===== src/rtl/prm_chk_pkg.sv =====
// Shared types for the PRM obstacle-check bank and its edge walker.
// A code packs three 5-bit joint fields, j0 in the low bits.
`timescale 1ns/1ps
package prm_chk_pkg;

    localparam int JOINTS = 3;
    localparam int JW     = 5;
    localparam int CODE_W = 15;

    typedef logic [CODE_W-1:0] code_t;
    typedef logic [JW-1:0]     jnt_t;

    typedef enum logic [1:0] {
        ST_IDLE,
        ST_RUN,
        ST_DRAIN,
        ST_DONE
    } walk_state_t;

    function automatic jnt_t field(input code_t c, input int idx);
        return c[idx*JW +: JW];
    endfunction

endpackage


===== src/rtl/prm_walk_step.sv =====
// Next staircase sample: every joint not yet at its target moves one
// step toward it. Pure combinational.
`timescale 1ns/1ps
module prm_walk_step
    import prm_chk_pkg::*;
(
    input  code_t cur,
    input  code_t to,
    output code_t nxt,
    output logic  at_tgt
);

    jnt_t c;
    jnt_t t;

    always_comb begin
        nxt    = cur;
        c      = '0;
        t      = '0;
        for (int j = 0; j < JOINTS; j++) begin
            c = field(cur, j);
            t = field(to, j);
            if (c < t) begin
                nxt[j*JW +: JW] = c + 1'b1;
            end else if (c > t) begin
                nxt[j*JW +: JW] = c - 1'b1;
            end
        end
        at_tgt = (cur == to);
    end

endmodule


===== src/rtl/prm_edge_walk_seq.sv =====
// Edge walker: issues staircase samples to the check bank and folds the
// delayed masks into one verdict. PRM_WALK_EARLY_ABORT_EN stops on first hit.
`timescale 1ns/1ps
module prm_edge_walk_seq
    import prm_chk_pkg::*;
#(
    parameter int NCHK = 16,
    parameter int HW   = $clog2(NCHK)
) (
    input  logic              clk,
    input  logic              rst_n,
    input  logic              req_valid,
    output logic              req_ready,
    input  logic [CODE_W-1:0] req_from,
    input  logic [CODE_W-1:0] req_to,
    output logic [CODE_W-1:0] chk_code,
    output logic              chk_vld,
    input  logic [NCHK-1:0]   chk_mask,
    output logic              res_valid,
    input  logic              res_ready,
    output logic              res_blocked,
    output logic [HW-1:0]     res_hit_idx,
    output logic [4:0]        res_hit_step,
    output logic [5:0]        res_steps
);

    walk_state_t state;
    walk_state_t nstate;

    code_t      cur_q;
    code_t      to_q;
    code_t      nxt;
    logic       at_tgt;
    logic [4:0] step_q;
    logic       eval_vld_q;
    logic [4:0] eval_step_q;
    logic [HW-1:0] hit_low;
    logic       accept;
    logic       first_hit;
    logic       abort;

    prm_walk_step u_step (
        .cur    (cur_q),
        .to     (to_q),
        .nxt    (nxt),
        .at_tgt (at_tgt)
    );

    assign accept    = req_valid & req_ready;
    assign first_hit = eval_vld_q & (|chk_mask) & ~res_blocked;

`ifdef PRM_WALK_EARLY_ABORT_EN
    assign abort = first_hit;
`else
    assign abort = 1'b0;
`endif

    always_comb begin
        hit_low = '0;
        for (int i = NCHK - 1; i >= 0; i--) begin
            if (chk_mask[i]) begin
                hit_low = HW'(i);
            end
        end
    end

    always_ff @(posedge clk or negedge rst_n) begin
        if (!rst_n) begin
            state <= ST_IDLE;
        end else begin
            state <= nstate;
        end
    end

    always_comb begin
        nstate = state;
        unique case (state)
            ST_IDLE:  if (req_valid) nstate = ST_RUN;
            ST_RUN: begin
                if (abort) begin
                    nstate = ST_DONE;
                end else if (at_tgt) begin
                    nstate = ST_DRAIN;
                end
            end
            ST_DRAIN: nstate = ST_DONE;
            ST_DONE:  if (res_ready) nstate = ST_IDLE;
            default:  nstate = ST_IDLE;
        endcase
    end

    always_comb begin
        req_ready = (state == ST_IDLE);
        chk_vld   = (state == ST_RUN);
        res_valid = (state == ST_DONE);
        chk_code  = chk_vld ? cur_q : '0;
    end

    // Masks arrive one cycle behind their sample, so tag evaluation with
    // a delayed valid and step index.
    always_ff @(posedge clk or negedge rst_n) begin
        if (!rst_n) begin
            cur_q        <= '0;
            to_q         <= '0;
            step_q       <= '0;
            eval_vld_q   <= 1'b0;
            eval_step_q  <= '0;
            res_blocked  <= 1'b0;
            res_hit_idx  <= '0;
            res_hit_step <= '0;
            res_steps    <= '0;
        end else begin
            eval_vld_q  <= (state == ST_RUN) & ~abort;
            eval_step_q <= step_q;
            if (accept) begin
                cur_q        <= req_from;
                to_q         <= req_to;
                step_q       <= '0;
                res_blocked  <= 1'b0;
                res_hit_idx  <= '0;
                res_hit_step <= '0;
                res_steps    <= '0;
            end else begin
                if (state == ST_RUN && !at_tgt && !abort) begin
                    cur_q  <= nxt;
                    step_q <= step_q + 1'b1;
                end
                if (eval_vld_q) begin
                    res_steps <= res_steps + 1'b1;
                end
                if (first_hit) begin
                    res_blocked  <= 1'b1;
                    res_hit_idx  <= hit_low;
                    res_hit_step <= eval_step_q;
                end
            end
        end
    end

endmodule


===== config.mk =====
export PLATFORM = asap7
export DESIGN_NAME = prm_edge_walk_seq
export DESIGN_NICKNAME = d
export VERILOG_FILES = /design/src/rtl/prm_chk_pkg.sv /design/src/rtl/prm_walk_step.sv /design/src/rtl/prm_edge_walk_seq.sv
export SDC_FILE = /design/constraint.sdc
export NUM_CORES = 1
export LEC_CHECK = 0
export BUFFER_PORTS_ARGS = -buffer_cell BUFx2_ASAP7_75t_R
export CORE_MARGIN = 2.5
export CORE_UTILIZATION = 52
export CORNER = BC
export CTS_BUF_LIST = BUFx2_ASAP7_75t_R
export DETAILED_ROUTE_END_ITERATION = 8
export GPL_TIMING_DRIVEN = 0
export PLACE_DENSITY_LB_ADDON = 0.2
export SYNTH_ARGS = -nofsm -noshare
export SYNTH_HDL_FRONTEND = slang
export SYNTH_SLANG_ARGS = --single-unit

===== constraint.sdc =====
# times in ps, capacitances in fF
create_clock -name clk -period 310 [get_ports clk]
set_clock_uncertainty 15 [all_clocks]
set_input_delay 46.5 -clock clk [delete_from_list [all_inputs] [get_ports clk]]
set_output_delay 46.5 -clock clk [all_outputs]
set_load 0.5 [all_outputs]

==> out/results.ini <==
[sta]
setup_viol=0
relSlewSlack_pct=35.91
setup_tns_ps=0
hold_ws_ps=6.151
fin_crit_sh_pct=98.12
setup_slack_ps=5.832
max_freq_ghz=3.288
rsz0062_at_grt=yes
slew_violations=0
tightest_slew_ps=205.1
hold_violations=0
post-route-min-period_ps=304.2

[power]
power.net_switching_mw=0.9670
pwr-share-comb_pct=67.2
clock_power_share_pct=6.6
sw_frac_of_total_pct=39.29
powerDensity_nw_per_um2=35560
p_int_mw=1.494
leakage_nw=36.90
peakVddDrop_mv=12.87
p_seq_share_pct=26.2

[global_routing]
grt_max_degree=60
grt_pass1_vias=4050
grt_overflow=0
grt_pass1_wl_um=2028
grt.total_usage_pct=6.887

[die]
initial_core_util_pct=53.77
die_h_um=15.27
row_count=37
die_x_um=15.27
core_area_um2=102.0
io_pins=84
dieArea_um2=233.1

[placed_design]
routabilityCongestion=0.5445
dp_cells=616
place_hpwl_um=1024
pre_cts_ws_ps=-17.76
port_buffers=83

[synthesis]
netlist_instances=401
synth_ff_type=DFFASRHQNx1
synth_top_area_share_pct=40.80
netlist_area_um2=54.82
synthTopCellsByArea=DFFASRHQNx1, AO21x1, INVx1
ys_seq_area_share_pct=40.80
yosysTopAreaCell=DFFASRHQNx1
synth-seq-cells=59
synth.distinct_cells=43
avgSynthCellArea_um2=0.1367
yosys_warnings=1
synth-async-reset-ratio_pct=100.0

[cts]
clk_pin_slew_ps=25
clock_path_buffers=2
root_buffer=BUFx2
cts_sinks=59
clock_latency_ps=46
htreeDepth=3
numCtsBuffers=9
cts_tree=done

[setup_path]
cpLargestDelayFamily=compound AO/OA/AOI/OAI gates
critical_path_buf_inv_count=2
critPathCaptureType=flop
cpPeakStageDelay_ps=54
crit_required_ps=332
slowest_stage=DFFASRHQNx1
critPathLaunchType=flop
path_cells=XNOR2x1 -> OA211x2 -> OA21x2 -> NOR2x2 -> INVx2 -> FAx1 -> FAx1 -> INVx1 -> AND3x1 -> OA211x2 -> AO31x2 -> OR4x1
reg2reg_slack_ps=6
critPathArrivalTime_ps=326
worstSetupPathType=reg -> reg
path_max_fanout=4

[drt]
drtIter0Drc=85
drt_first_pass_iters=4
wl_per_cell_um=2.023
ant_nets=0
vias=4372
drc=0
vias_per_cell=6.594
drt_wl_total_um=1341

[run]
drv_cap=0

[layout]
mostFrequentLayoutCells=BUFx2, INVx1, DFFASRHQNx1, TIEHIx1, AO21x1
fillers=583
final_util_pct=67.88
antenna_cells=0
multi_input_area_um2=28.29
layout_commonest_cell=BUFx2
regArea_um2=22.37
area_growth_pct=26.25
final_nets=640
drive_gt1_share_pct=40.92
fin_cells=663

[min_path]
hold_class=in -> reg

[run_status]
outcome=complete, no violations

## Yosys cell counts (2+ instances only)
master       count
OAI21x1          5
AO221x1          3
MAJx2            3
AND2x4           4
INVx3            2
DFFASRHQNx1     59
AND4x1           3
INVx2            3
OR5x1            2
AO21x1          37
OR3x1           12
FAx1             6
INVx1           62
OA22x2           2
AND3x2           3
XNOR2x1          6
AND3x1          27
BUFx2           13
AND2x2          25
OA211x2         20
XOR2x2           4
NOR2x1          13
NAND2x1         19
XNOR2x2          6
NOR3x1           3
OR4x1            7
OAI22x1          4
AO32x1           3
OA21x2          11
OR2x2            8
AOI21x1         11
AOI22x1          4
## registers in the layout (all words and copies together) (netlist names)
signal,count
state,2
res_steps,6
eval_vld_q,1
res_hit_step,5
eval_step_q,5
cur_q,15
step_q,5
res_blocked,1
res_hit_idx,4
to_q,15
## per-layer routing
| metal | vias to the layer above | track usage (%) | wire, um |
|---|---|---|---|
| M3 | 307 | 13.12 | 625 |
| M4 | 67 | 2.591 | 162 |
| M7 | - | 0 | 0 |
| M1 | 1639 | - | - |
| M6 | 0 | 0 | 0 |
| M5 | 0 | 3.819 | 95 |
| M2 | 2359 | 14.35 | 458 |
## through the flow
stage / area, um^2 / power (mW)
3_3_place_gp: 65.57 / 2.179
5_1_grt: 69.21 / 2.554
2_1_floorplan: 57.36 / 1.963
3_5_place_dp: 65.57 / 2.201
6_report: 69.21 / 2.461
4_1_cts: 68.28 / 2.409
## cell type report
class / instances / share of cell area, %
plain buffers: 14 / 1.580
clock buffers: 10 / 1.053
clock inverters: 6 / 0.5688
inverters: 67 / 4.382
multi-input cells: 260 / 40.87
flip-flops and latches: 59 / 32.32
well taps: 74 / 3.118
tie cells: 59 / 3.729
repair buffers: 114 / 12.39
## worst reg2reg max path: cells and delay by family, from the launching register on
family,cells,stage delay (ps)
AOI/OAI and AO/OA,4,87
buffers and inverters,2,24
adders and majority gates,2,50
and+or+nand+nor,3,45
DFF,1,54
xor gates and xnor gates,1,20
## repair_timing
action,in CTS,in global routing
setup buffers,9,9
endpoints found under the setup margin,4,4
pin swaps,3,8
hold buffers,11,2
gates cloned,0,0
resized for setup,0,0
hold endpoints to repair,11,2
## logic make-up (layout without fill, tap and decap cells)
logic type                 count (synthesis)  after routing  synth area share [%]
xor gates and xnor gates                  17             17                 5.160
other                                      1             59               0.07979
and+or+nand+nor                          130            130                 22.42
buffers and inverters                     81            211                 7.527
AOI/OAI and AO/OA                        104            104                 21.06
DFF                                       59             59                 40.80
adders and majority gates                  9              9                 2.952
## power by group through the flow
stage          registers [mW]  logic (mW)  clock network [mW]
2_1_floorplan           0.660        1.30                   0
3_3_place_gp            0.675        1.50                   0
3_5_place_dp            0.678        1.52                   0
4_1_cts                 0.651        1.60               0.163
5_1_grt                 0.656        1.73               0.173
6_report                0.645        1.65               0.162
## worst paths after layout
kind,startpoint,to,cells after the start
min in group asynchronous,rst_n,res_hit_idx[0]$_DFFE_PN0P_,1
worst max-delay path,to_q[8]$_DFFE_PN0P_,cur_q[8]$_DFFE_PN0P_,12
max in group asynchronous,rst_n,to_q[11]$_DFFE_PN0P_,1
worst min register to register,step_q[3]$_DFFE_PN0P_,eval_step_q[3]$_DFF_PN0_,1
worst min-delay path,req_from[10],cur_q[10]$_DFFE_PN0P_,4
worst max register to register,to_q[8]$_DFFE_PN0P_,cur_q[8]$_DFFE_PN0P_,12
No activity file was read; power rests on OpenSTA's default activity.
